==> src/rtl/edge_detect_multi.sv <==
// Multi-channel trigger conditioner: synchronise, debounce, then qualify rising/falling
// edges per channel into registered pulses, sticky flags and a saturating event count.
module edge_detect_multi #(
    parameter int N_CH        = 8,
    parameter int SYNC_STAGES = 2,
    parameter int DEB_CYCLES  = 4,
    parameter int CNT_W       = 16
) (
    input  logic                clk,
    input  logic                rst_n,
    input  logic                en,
    input  logic [N_CH-1:0]     trig,
    input  logic [2*N_CH-1:0]   mode,
    input  logic [N_CH-1:0]     clr,
    input  logic                cnt_clr,
    output logic [N_CH-1:0]     pulse,
    output logic [N_CH-1:0]     level,
    output logic [N_CH-1:0]     sticky,
    output logic                any_pulse,
    output logic [CNT_W-1:0]    evt_cnt
);

    localparam int DEB_W = (DEB_CYCLES > 1) ? $clog2(DEB_CYCLES) : 1;
    localparam int POP_W = $clog2(N_CH + 1);
    localparam int SUM_W = ((CNT_W > POP_W) ? CNT_W : POP_W) + 1;
    localparam logic [DEB_W-1:0] DEB_LAST = DEB_W'(DEB_CYCLES - 1);
    localparam logic [SUM_W-1:0] CNT_MAX  = SUM_W'({CNT_W{1'b1}});

    function automatic logic [POP_W-1:0] popcount(input logic [N_CH-1:0] v);
        logic [POP_W-1:0] c;
        c = '0;
        for (int i = 0; i < N_CH; i++) begin
            c = c + POP_W'(v[i]);
        end
        return c;
    endfunction

    function automatic logic [CNT_W-1:0] sat_add(input logic [CNT_W-1:0] a,
                                                 input logic [POP_W-1:0] b);
        logic [SUM_W-1:0] sum;
        sum = SUM_W'(a) + SUM_W'(b);
        if (sum > CNT_MAX) begin
            return {CNT_W{1'b1}};
        end
        return sum[CNT_W-1:0];
    endfunction

    logic [N_CH-1:0]  sync_q [SYNC_STAGES];
    logic [N_CH-1:0]  s;
    logic [DEB_W-1:0] deb_cnt_q [N_CH];
    logic [DEB_W-1:0] deb_cnt_d [N_CH];
    logic [N_CH-1:0]  filt_q;
    logic [N_CH-1:0]  filt_d;
    logic [N_CH-1:0]  level_q;
    logic [N_CH-1:0]  pulse_q;
    logic [N_CH-1:0]  sticky_q;
    logic [N_CH-1:0]  sticky_d;
    logic             any_q;
    logic [CNT_W-1:0] cnt_q;
    logic [CNT_W-1:0] cnt_d;
    logic [N_CH-1:0]  rise;
    logic [N_CH-1:0]  fall;
    logic [N_CH-1:0]  hit;
    logic [POP_W-1:0] hit_cnt;

    always_ff @(posedge clk or negedge rst_n) begin
        if (!rst_n) begin
            for (int k = 0; k < SYNC_STAGES; k++) begin
                sync_q[k] <= '0;
            end
        end else begin
            sync_q[0] <= trig;
            for (int k = 1; k < SYNC_STAGES; k++) begin
                sync_q[k] <= sync_q[k-1];
            end
        end
    end

    assign s = sync_q[SYNC_STAGES-1];

    // Counter restarts whenever s agrees with the filtered level, so only an
    // uninterrupted run of DEB_CYCLES differing samples flips the level.
    always_comb begin
        filt_d = filt_q;
        for (int i = 0; i < N_CH; i++) begin
            deb_cnt_d[i] = '0;
            if (s[i] != filt_q[i]) begin
                if (deb_cnt_q[i] == DEB_LAST) begin
                    filt_d[i] = s[i];
                end else begin
                    deb_cnt_d[i] = deb_cnt_q[i] + DEB_W'(1);
                end
            end
        end
    end

    always_ff @(posedge clk or negedge rst_n) begin
        if (!rst_n) begin
            filt_q <= '0;
            for (int i = 0; i < N_CH; i++) begin
                deb_cnt_q[i] <= '0;
            end
        end else begin
            filt_q <= filt_d;
            for (int i = 0; i < N_CH; i++) begin
                deb_cnt_q[i] <= deb_cnt_d[i];
            end
        end
    end

    // level_q lags filt_q by one register, so the visible level and the
    // pulse derived from the filt_q/level_q difference switch on the same edge.
    assign rise = filt_q & ~level_q;
    assign fall = ~filt_q & level_q;

    always_comb begin
        hit = '0;
        for (int i = 0; i < N_CH; i++) begin
            hit[i] = en & ((mode[2*i] & rise[i]) | (mode[2*i+1] & fall[i]));
        end
    end

    assign hit_cnt  = popcount(hit);
    assign sticky_d = (sticky_q & ~clr) | hit;
    assign cnt_d    = sat_add(cnt_clr ? '0 : cnt_q, hit_cnt);

    always_ff @(posedge clk or negedge rst_n) begin
        if (!rst_n) begin
            level_q  <= '0;
            pulse_q  <= '0;
            sticky_q <= '0;
            any_q    <= 1'b0;
            cnt_q    <= '0;
        end else begin
            level_q  <= filt_q;
            pulse_q  <= hit;
            sticky_q <= sticky_d;
            any_q    <= |hit;
            cnt_q    <= cnt_d;
        end
    end

    assign pulse     = pulse_q;
    assign level     = level_q;
    assign sticky    = sticky_q;
    assign any_pulse = any_q;
    assign evt_cnt   = cnt_q;

endmodule

==> config.mk <==
export PLATFORM = asap7
export DESIGN_NAME = edge_detect_multi
export DESIGN_NICKNAME = d
export VERILOG_FILES = /design/src/rtl/edge_detect_multi.sv
export SDC_FILE = /design/constraint.sdc
export NUM_CORES = 1
export LEC_CHECK = 0
export BUFFER_PORTS_ARGS = -buffer_cell BUFx2_ASAP7_75t_R
export CORE_ASPECT_RATIO = 1.25
export CORE_MARGIN = 2.5
export CORE_UTILIZATION = 55
export CORNER = BC
export DETAILED_ROUTE_END_ITERATION = 7
export MAX_ROUTING_LAYER = M5
export PLACE_DENSITY = 0.84
export RECOVER_POWER = 100
export REMOVE_ABC_BUFFERS = 1
export SYNTH_ARGS = -nofsm -noshare
export SYNTH_HDL_FRONTEND = slang
export SYNTH_SLANG_ARGS = --single-unit
==> constraint.sdc <==
# times in ps, capacitances in fF
create_clock -name clk -period 600 [get_ports clk]
set_input_delay 60 -clock clk [delete_from_list [all_inputs] [get_ports clk]]
set_output_delay 60 -clock clk [all_outputs]
set_load 0.5 [all_outputs]
# Word-level counts from Yosys, hierarchy flattened
# Index checks and enable logic that the tools add are counted.
dict set report word_totals {
  output_inout_bits 41
  reg_bits 81
  inputBits 36
  elab_cells 124
}
dict set report op_classes {
  n_lt_le_gt_ge 1
  bitwise 39
  n_reduce_logical 9
  n_mux 20
  add_sub_neg 16
  n_eq_ne 16
}
# cell count
set op_table {}
lappend op_table {{two-way mux 16 bit} 3}
lappend op_table {{two-way mux 2 bit} 16}
lappend op_table {{bitwise AND 1 bit} 24}
lappend op_table {{bitwise AND 8 bit} 3}
lappend op_table {{NOT 8 bit} 3}
lappend op_table {{adder 16 x 4 -> 17 bit} 1}
lappend op_table {{greater-than comparator 17 x 16 -> 1 bit, second input constant} 1}
lappend op_table {{adder 2 x 1 -> 2 bit, second input constant} 8}
lappend op_table {{adder 4 x 1 -> 4 bit} 4}
lappend op_table {{equality test 2 bit, second input constant} 8}
lappend op_table {{AND reduction 2 bit} 8}
lappend op_table {{!= test 1 bit} 8}
lappend op_table {{OR 1 bit} 8}
lappend op_table {{OR 8 bit} 1}
lappend op_table {{OR reduction 8 bit} 1}
lappend op_table {{adder 3 x 1 -> 4 bit} 1}
lappend op_table {{adder 2 x 1 -> 3 bit} 1}
lappend op_table {{adder 1 x 1 -> 2 bit} 1}
lappend op_table {{two-way mux 1 bit} 1}

# Logic depth before layout (Yosys ltp)
# Gate-level depths: netlist of run 1.
dict set report depth {
  ltp_word 16
  ltp_mapped 15
  mapped_depth_nobuf 15
}

# Worst setup path before layout of run 1
# OpenSTA, ideal clock, no wires.
dict set report synth_timing {
  path_kind {register to register}
  startpoint {reg filt_q[0]}
  endpoint {reg cnt_q[14], in the netlist evt_cnt[14]}
  period_less_slack_ps 466.4
  arrival_time_ps 461.6
  path_stages_with_launch 15
  n_path_buf 0
  required_time_ps 595.1
  setup_ps 4.9
  slack_ps 133.6
  cell_sequence {DFFASRHQNx1 -> INVx1 -> AND3x1 -> OA21x2 -> FAx1 -> FAx1 -> FAx1 -> INVx1 -> FAx1 -> FAx1 -> OA21x2 -> AOI22x1 -> OR3x1 -> OR5x1 -> AO31x2}
}
dict set report synth_between {
  elab_chain_cells 16
  word_cells_on_any_way 18
  cone_classes {add/sub (8); order compare (1); mux (2); bitwise (7)}
}
# element line_no
set synth_rtl {}
lappend synth_rtl {{start, declared} 52} ;# logic [N_CH-1:0] filt_q;
lappend synth_rtl {{start signal, assigned} 104} ;# filt_q <= filt_d;
lappend synth_rtl {{NOT 8 bit} 114} ;# assign fall = ~filt_q & level_q;
lappend synth_rtl {{bitwise AND 8 bit} 114}
lappend synth_rtl {{bitwise AND 1 bit} 119} ;# hit[i] = en & ((mode[2*i] & rise[i]) | (mode[2*i+1] & fall[i]));
lappend synth_rtl {{OR 1 bit (*)} 119}
lappend synth_rtl {{bitwise AND 1 bit (*)} 119}
lappend synth_rtl {{net hit[0]} 63} ;# logic [N_CH-1:0] hit;
lappend synth_rtl {{adder 1 x 1 -> 2 bit (*)} 33} ;# c = c + POP_W'(v[i]);
lappend synth_rtl {{adder 2 x 1 -> 3 bit (*)} 33}
lappend synth_rtl {{adder 3 x 1 -> 4 bit (*)} 33}
lappend synth_rtl {{adder 4 x 1 -> 4 bit (*) (4 in a row)} 33}
lappend synth_rtl {{adder 16 x 4 -> 17 bit (*)} 41} ;# sum = SUM_W'(a) + SUM_W'(b);
lappend synth_rtl {{greater-than comparator 17 x 16 -> 1 bit} 42} ;# if (sum > CNT_MAX) begin
lappend synth_rtl {{two-way mux 1 bit} 42}
lappend synth_rtl {{two-way mux 16 bit (*)} 45} ;# return sum[CNT_W-1:0];
lappend synth_rtl {{net cnt_d[14]} 60} ;# logic [CNT_W-1:0] cnt_d;
lappend synth_rtl {{end signal, assigned} 139} ;# cnt_q <= cnt_d;
lappend synth_rtl {{end, declared} 59} ;# logic [CNT_W-1:0] cnt_q;
# Mark *: on every way through the listed nets, which the timed path passes. The rest lies on a longest branch.
# A chain may end at the register's enable or synchronous reset.

# Worst setup path in the final report of run 1
dict set report layout_timing {
  startpoint {reg filt_q[0]}
  endpoint {reg cnt_q[9], in the netlist evt_cnt[9]}
}
# The elaborated chain is that of the path after synthesis.

==> run summary, run 1 <==
Yosys warnings -> 1
Pwr per Cell Area -> 10500 mW/mm^2
Max-Cap Viols -> 0
Clk sinks -> 81
Max transition margin -> 41.3%
RR Startpoint -> filt_q[0]
Area of the multi-input gates -> 22.7 um^2
Clock skew -> 2.83 ps
Peak supply drop -> 0.00362 V
Ports -> 77
CTS Buf Count -> 9
Final Cycle Share -> 92.4%
Worst setup SP type -> register
Nets -> 565
Fin worst setup slack -> 45.9 ps
Fin. Hold Viols -> 0
Crit-path max FO -> 10
Post-CTS Setup Bufs -> 0
Setup TNS -> 0 ps
Asr flop ratio synth -> 100%
IO buf count -> 76
Worst Tran Pin Value -> 188 ps
Critical Path AT -> 588 ps
WL final -> 1120 um
Initial Utilization -> 57.4%
Cells resized by post-CTS repair -> 0
Critical Path Max Stage Delay -> 95 ps
Antenna fix cells -> 0
GRT Util Overall -> 7.80%
ANT nets after route -> 0
Core Util, Final -> 69.8%
Critical path's top delay family -> adder cells
Pin count of the biggest net entering global routing -> 60
First DRT Iteration DRCs -> 122
Top FF cell, synth -> DFFASRHQNx1
First-pass GRT wire length -> 1770 um
Vias per inst -> 6.09
Final slew viol count -> 0
Vias in the first global route -> 3600
DRC viols -> 0
Global route total overflow -> 0
Clock latency on the worst-skew pair -> 47 ps
WP buf/inv -> 3
Final Power -> 739 uW
DR pass1 iterations -> 4
Mean Syn Cell Area -> 0.159 um^2
Max clock buf depth -> 2
Root buf cell -> BUFx4
Rows -> 41
Reg area -> 30.7 um^2
Crit-path most repeated cell -> FAx1
Worst slack at placement -> 51.0 ps
Chip width -> 14.2 um
Post-Synthesis Cells -> 362
Critical path class -> register to register
CTS tree -> built
Register bit count reported by yosys -> 81
Ratio of cells with drive above 1 in the final layout -> 33.6%
Routability cong. -> 0.652
Critical Path Source -> filt_q[0]
Vias -> 3707
Launch point of the worst hold path -> trig[2]
Post-CTS Hold Buffers -> 0
Core Region -> 100 um^2
Max Clk Rate -> 1800 MHz
Setup repair after global routing missed its margin -> no
Crit-path slowest cell -> FAx1
Area Growth Syn to Fin -> 21.6%
H-tree depth -> 3
Mapped Area -> 57.7 um^2
Fin crit period -> 554 ps
Worst EP required -> 634 ps
Die H -> 16.4 um
Crit path cell chain -> INVx1, AND3x1, OA21x2, FAx1, FAx1, FAx1, INVx1, FAx1, INVx1, OA211x2, AOI221x1, AO221x2, NAND2x1, XNOR2x2, OR2x2
Final-report setup violation count -> 0
Lkg Pwr -> 32.9 nW
Detailed placement HPWL -> 927 um
Worst setup EP type -> register
FILL cells -> 494
Die ar. -> 233 um^2
Status -> finished, final reports clean
Hold Path Class -> input pin to register
Clk slew on worst S/H paths -> 18 ps
Routed len/inst -> 1.84 um
Seq/Total Area, Yosys -> 53.2%
Netlist cell types -> 45
==> metal layers <==
| layer | routed length (um) | global-route usage, % | up-vias |
|---|---|---|---|
| M7 | 0 | - | - |
| M6 | 0 | - | 0 |
| M5 | 79 | 2.83 | 0 |
| M4 | 111 | 2.47 | 61 |
| M3 | 585 | 12.9 | 221 |
| M2 | 345 | 10.9 | 2045 |
| M1 | - | - | 1380 |
==> final timing paths <==
| path | to | slack [ps] | cells after the start |
|---|---|---|---|
| max | evt_cnt[9] | 46 | 15 |
| min | sync_q[10] | 10 | 1 |
| max reg2reg | evt_cnt[9] | 46 | 15 |
| min reg2reg | s[0] | 30 | 1 |
| max in group asynchronous | filt_q[6] | 464 | 2 |
| min in group asynchronous | evt_cnt[12] | 19 | 1 |
==> kinds of logic after synthesis <==
family | share of synthesized area [%]
simple gates | 18.2
flops | 53.2
buf+inv | 6.93
fa+ha+maj | 2.22
xor+xnor | 6.70
other cells | 0.0758
compound gates | 12.6
==> layout make-up <==
type | instances | area share [%]
Tap cell | 82 | 3.41
Inverter | 74 | 4.78
Timing Repair Buffer | 77 | 8.01
Clock buffer | 13 | 2.47
Multi-Input combinational cell | 200 | 32.4
Tie cell | 81 | 5.05
Sequential cell | 81 | 43.8
Clock inverter | 1 | 0.125
==> per-stage QoR <==
stage | instance area (um^2) | instances | hold WS (ps)
floorplan | 60.5 | 436 | 30.8
global placement | 68.6 | 595 | 31.0
CTS | 70.4 | 609 | 9.15
detailed placement | 68.6 | 595 | 31.3
finish | 70.1 | 609 | 9.68
global route | 70.1 | 609 | 6.75
==> report_power, final <==
group | total, mW | switching [mW] | internal, mW
clock | 0.140 | 0.0656 | 0.0741
combinational | 0.296 | 0.136 | 0.160
sequential | 0.303 | 0.0491 | 0.254
==> cells in the mapped netlist, types with 2 or more instances <==
master       count  share of area, %
OAI21x1          3              0.61
FAx1             5               1.8
XNOR2x2          6               1.7
OR5x1            5               1.0
XOR2x2          17               4.7
OR4x1            3              0.53
AOI22x1          2              0.51
BUFx6f           2              0.51
NAND2x1          5              0.76
AO21x1           9               1.4
AOI211x1         4               1.2
NOR2x1          30               4.6
BUFx2            2              0.25
INVx1           72               5.5
MAJx2            2              0.46
OA211x2          3              0.61
OA21x2          13               2.3
AND2x2          19               2.9
OR3x1            6              0.91
AND3x1          23               3.5
AOI21x1         11               2.2
AO221x1          2              0.51
AO31x2           4               1.6
OR2x2           13               2.0
DFFASRHQNx1     81                53
==> state kept, by name, indices dropped and copies added (netlist names) <==
signal and count:
filt_q 8, evt_cnt 16, pulse 8, level 8, any_pulse 1, s 8
sticky 8, deb_cnt_q 16, sync_q 8
==> cell usage in the layout (no fill, tap or decap), types with 11 or more instances in the layout <==
master,n
OA21x2,13
AOI21x1,11
NOR2x1,30
BUFx2,77
XOR2x2,17
OR2x2,13
TIEHIx1,81
AND2x2,20
AND3x1,23
DFFASRHQNx1,81
INVx1,72
(Power assumes the default switching activity.)
==> inputs of run 2 (changes only) <==
--- a/config.mk
+++ b/config.mk
@@ -10,11 +10,11 @@
 export CORE_MARGIN = 2.5
 export CORE_UTILIZATION = 55
 export CORNER = BC
+export CTS_CLUSTER_SIZE = 28
 export DETAILED_ROUTE_END_ITERATION = 7
 export MAX_ROUTING_LAYER = M5
 export PLACE_DENSITY = 0.84
 export RECOVER_POWER = 100
-export REMOVE_ABC_BUFFERS = 1
 export SYNTH_ARGS = -nofsm -noshare
 export SYNTH_HDL_FRONTEND = slang
 export SYNTH_SLANG_ARGS = --single-unit
==> run summary, run 2 (same netlist as run 1, synthesis figures left out) <==
Routed len/inst -> 1.84 um
Clock skew -> 2.83 ps
Initial Utilization -> 57.4%
Crit-path most repeated cell -> FAx1
Max Clk Rate -> 1820 MHz
Rows -> 41
WL M4 -> 113 um
Crit-path max FO -> 10
ANT nets after route -> 0
Final Power -> 723 uW
Critical Path Max Stage Delay -> 94 ps
Max-Cap Viols -> 0
Vias -> 3620
Status -> finished, final reports clean
WL final -> 1130 um
Crit path cell chain -> INVx1, AND3x1, OA21x2, FAx1, FAx1, FAx1, INVx1, FAx1, INVx1, OA211x2, AOI221x1, AO221x2, NAND2x1, XNOR2x2, OR2x2
Setup TNS -> 0 ps
Clock latency on the worst-skew pair -> 48 ps
First DRT Iteration DRCs -> 138
Global route total overflow -> 0
Clk sinks -> 81
Ports -> 77
Max clock buf depth -> 2
Vias per inst -> 5.92
H-tree depth -> 3
Post-CTS Hold Buffers -> 0
Fin crit period -> 549 ps
WL M3 -> 570 um
Worst setup SP type -> register
Critical path class -> register to register
Clk slew on worst S/H paths -> 20 ps
CTS Buf Count -> 9
Post-CTS Setup Bufs -> 0
Critical Path AT -> 584 ps
First-pass GRT wire length -> 1790 um
Peak supply drop -> 0.00376 V
Critical path's top delay family -> adder cells
Worst Tran Pin Value -> 198 ps
Crit-path slowest cell -> FAx1
Chip width -> 14.2 um
Final slew viol count -> 0
Vias in the first global route -> 3600
Die ar. -> 233 um^2
DRC viols -> 0
Nets -> 565
Critical Path Source -> filt_q[1]
Ratio of cells with drive above 1 in the final layout -> 33.8%
Core Region -> 100 um^2
Antenna fix cells -> 0
GRT Util Overall -> 7.93%
Setup repair after global routing missed its margin -> no
DRT M2 WL -> 359 um
Cells resized by post-CTS repair -> 0
Worst EP required -> 635 ps
Area Growth Syn to Fin -> 21.2%
Root buf cell -> BUFx4
Pwr per Cell Area -> 10300 mW/mm^2
Worst setup EP type -> register
Final Cycle Share -> 91.6%
Fin. Hold Viols -> 0
Final-report setup violation count -> 0
FILL cells -> 558
Lkg Pwr -> 32.6 nW
Die H -> 16.4 um
Routability cong. -> 0.659
Inst Count DP -> 595
RR Startpoint -> filt_q[1]
Max transition margin -> 38.2%
WP buf/inv -> 3
CTS tree -> built
Post-Layout Cell Count -> 611
IO buf count -> 76
Pin count of the biggest net entering global routing -> 60
Launch point of the worst hold path -> trig[0]
DR pass1 iterations -> 4
Commonest cells after routing, fill and taps aside -> 81 x DFFASRHQNx1, 81 x TIEHIx1, 77 x BUFx2, 72 x INVx1, 30 x NOR2x1
Detailed placement HPWL -> 920 um
Hold Path Class -> input pin to register
-- run 2: cell count changes in the layout (fill, tap and decap cells not counted), sizes merged --
cell,change
BUF,-3
INV,+5
-- run 2: worst paths after layout --
path / endpoint / slack, ps / cells after the start
setup / recovery: evt_cnt[9] / 51 / 15
hold / removal: sync_q[8] / 8 / 1
setup reg to reg: evt_cnt[9] / 51 / 15
hold reg to reg: s[7] / 31 / 1
max in group asynchronous: level[3] / 462 / 2
min in group asynchronous: evt_cnt[12] / 17 / 1
-- run 2: metrics by stage --
stage | hold slack (ps) | instance area (um^2) | utilization, % | setup slack, ps
floorplan | 30.8 | 61.2 | - | 134
global placement | 31.0 | 68.6 | 68.3 | 63.8
detailed placement | 31.2 | 68.6 | 68.3 | 56.4
CTS | 7.36 | 70.2 | 69.9 | 60.1
global route | 4.44 | 69.9 | 69.6 | 26.2
finish | 8.09 | 69.9 | 69.6 | 50.7
-- run 2: cell type report --
type | instances | area [um^2] | share of cell area, %
timing repair buffer | 77 | 5.61 | 8.03
inverter | 74 | 3.35 | 4.80
tap | 82 | 2.39 | 3.42
clock inverter | 6 | 0.510 | 0.730
sequential | 81 | 30.7 | 43.9
clock buffer | 10 | 1.09 | 1.56
tie | 81 | 3.54 | 5.07
multi-input combinational | 200 | 22.7 | 32.5
-- run 2: power by group --
group | switching [mW] | internal (mW) | total (mW)
clock network | 0.0754 | 0.0497 | 0.125
logic | 0.135 | 0.160 | 0.295
registers | 0.0492 | 0.254 | 0.303
-- run 2: worst reg2reg max path, stage by stage (launching register included) --
cell         delay (ps)
DFFASRHQNx1          50
INVx1                16
AND3x1               14
OA21x2               22
FAx1                 95
FAx1                 80
FAx1                 62
INVx1                14
FAx1                 28
INVx1                19
OA211x2              24
AOI221x1             21
AO221x2              30
NAND2x1              23
XNOR2x2              28
OR2x2                13
-- run 2: per-layer routing --
layer	up-vias	share of wire, %	GRT usage, %
M2	1985	32	11.3
M7	-	0	-
M4	56	10	2.82
M6	0	0	-
M3	197	51	12.8
M5	0	7.2	2.74
M1	1382	-	-
==> inputs of run 3 (changes only) <==
--- a/config.mk
+++ b/config.mk
@@ -13,7 +13,7 @@
 export CTS_CLUSTER_SIZE = 28
 export DETAILED_ROUTE_END_ITERATION = 7
 export MAX_ROUTING_LAYER = M5
-export PLACE_DENSITY = 0.84
+export PLACE_DENSITY = 0.79
 export RECOVER_POWER = 100
 export SYNTH_ARGS = -nofsm -noshare
 export SYNTH_HDL_FRONTEND = slang
==> run summary, run 3 (same netlist as run 1, synthesis figures left out) <==
Critical path class -> register to register
Clock latency on the worst-skew pair -> 47 ps
Status -> finished, final reports clean
Critical path's top delay family -> adder cells
Crit-path most repeated cell -> FAx1
DRT M2 WL -> 328 um
Clock skew -> 3.14 ps
GR peak layer -> M3
Worst slack at placement -> 55.7 ps
Die ar. -> 233 um^2
Final slew viol count -> 0
Initial Utilization -> 57.4%
First DRT Iteration DRCs -> 159
Flop pwr share -> 42.0%
Routability cong. -> 0.667
Crit-path slowest cell -> FAx1
Fin. Hold Viols -> 0
Critical Path Source -> filt_q[1]
Max-Cap Viols -> 0
Reg area -> 30.7 um^2
Antenna fix cells -> 0
Cells resized by post-CTS repair -> 0
Worst EP required -> 633 ps
DRC viols -> 0
Critical Path Max Stage Delay -> 94 ps
Post-CTS Setup Bufs -> 0
Core Region -> 100 um^2
Worst Hold Path Cells -> 1
Max clock buf depth -> 2
Rows -> 41
RR Startpoint -> filt_q[1]
Switching share of power -> 34.6%
Ratio of cells with drive above 1 in the final layout -> 33.7%
Pwr per Cell Area -> 10400 mW/mm^2
Clk sinks -> 81
GRT Util Overall -> 7.66%
Crit-path max FO -> 10
Crit path cell chain -> INVx1, AND3x1, OA21x2, FAx1, FAx1, FAx1, INVx1, FAx1, INVx1, OA211x2, AOI221x1, AO221x2, NAND2x1, XNOR2x2, OR2x2
Vias -> 3610
WP buf/inv -> 3
Peak supply drop -> 0.00357 V
CTS Buf Count -> 9
WL final -> 1100 um
Fin crit period -> 549 ps
Worst setup SP type -> register
Clk slew on worst S/H paths -> 18 ps
R2R Setup Slk -> 51 ps
Commonest cells after routing, fill and taps aside -> 81 x DFFASRHQNx1, 81 x TIEHIx1, 79 x BUFx2, 72 x INVx1, 30 x NOR2x1
M3 GRT Util -> 12.8%
Worst Tran Pin Value -> 293 ps
M2 Use GR -> 10.6%
Final-report setup violation count -> 0
Comb pwr share -> 40.7%
Global routing M4 resource utilization -> 2.71%
First-pass GRT wire length -> 1740 um
Clk pwr share -> 17.3%
Critical Path AT -> 583 ps
Root buf cell -> BUFx4
DR pass1 iterations -> 4
Die H -> 16.4 um
Worst path depth -> 15
FILL cells -> 545
Max Clk Rate -> 1820 MHz
Nets -> 564
Psw -> 250 uW
Final Cycle Share -> 91.5%
Area Growth Syn to Fin -> 21.1%
Pin count of the biggest net entering global routing -> 82
WL M3 -> 583 um
Worst setup EP type -> register
Lkg Pwr -> 32.5 nW
Chip width -> 14.2 um
Ports -> 77
Post-CTS Hold Buffers -> 0
ANT nets after route -> 0
Vias per inst -> 5.92
Setup repair after global routing missed its margin -> no
WL M4 -> 114 um
Vias in the first global route -> 3521
Global route total overflow -> 0
Setup TNS -> 0 ps
Cell depth of the worst flop-to-flop path -> 15
Fin worst setup slack -> 50.8 ps
Pint -> 473 uW
H-tree depth -> 3
Hold Path Class -> input pin to register
Detailed placement HPWL -> 900 um
Max transition margin -> 8.30%
CTS tree -> built
IO buf count -> 76
Launch point of the worst hold path -> trig[3]
Area of the multi-input gates -> 22.7 um^2
Routed len/inst -> 1.80 um
-- run 3: cell count changes in the layout (fill, tap and decap cells not counted), sizes merged --
cell,change
INV,-4
BUF,+3
-- run 3: power by group through the flow --
| stage | Sequential, mW | Combinational [mW] | Clock (mW) |
|---|---|---|---|
| 2_1_floorplan | 0.295 | 0.244 | 0 |
| 3_3_place_gp | 0.307 | 0.292 | 0 |
| 3_5_place_dp | 0.309 | 0.297 | 0 |
| 4_1_cts | 0.304 | 0.298 | 0.127 |
| 5_1_grt | 0.308 | 0.311 | 0.133 |
| 6_report | 0.304 | 0.295 | 0.125 |
-- run 3: area by class of cell --
| cell class | count | area share (%) |
|---|---|---|
| tie cells | 81 | 5.07 |
| repair buffers | 76 | 7.93 |
| clock buffers | 14 | 2.13 |
| multi-input cells | 200 | 32.5 |
| well taps | 82 | 3.42 |
| inverters | 74 | 4.80 |
| clock inverters | 2 | 0.209 |
| flip-flops and latches | 81 | 44.0 |
-- run 3: path summary, 6_finish.rpt --
| kind | to |
|---|---|
| min in group asynchronous | evt_cnt[13] |
| worst min register to register | s[6] |
| worst max-delay path | evt_cnt[9] |
| worst min-delay path | sync_q[11] |
| worst max register to register | evt_cnt[9] |
| max in group asynchronous | evt_cnt[3] |
-- run 3: routing by layer --
layer | vias to the layer above | part of all wire, %
M2 | 1975 | 30
M7 | - | 0
M3 | 202 | 53
M5 | 0 | 6.6
M1 | 1380 | -
M4 | 53 | 10
M6 | 0 | 0
-- run 3: through the flow --
stage	std cells	hold WS, ps	cell area [um^2]	power [mW]	utilization [%]
floorplan	442	30.8	61.2	0.539	-
global placement	594	31.0	68.5	0.599	68.2
detailed placement	594	31.2	68.5	0.606	68.2
CTS	610	9.52	70.1	0.729	69.8
global route	610	6.72	69.9	0.752	69.6
finish	610	10.5	69.9	0.723	69.6
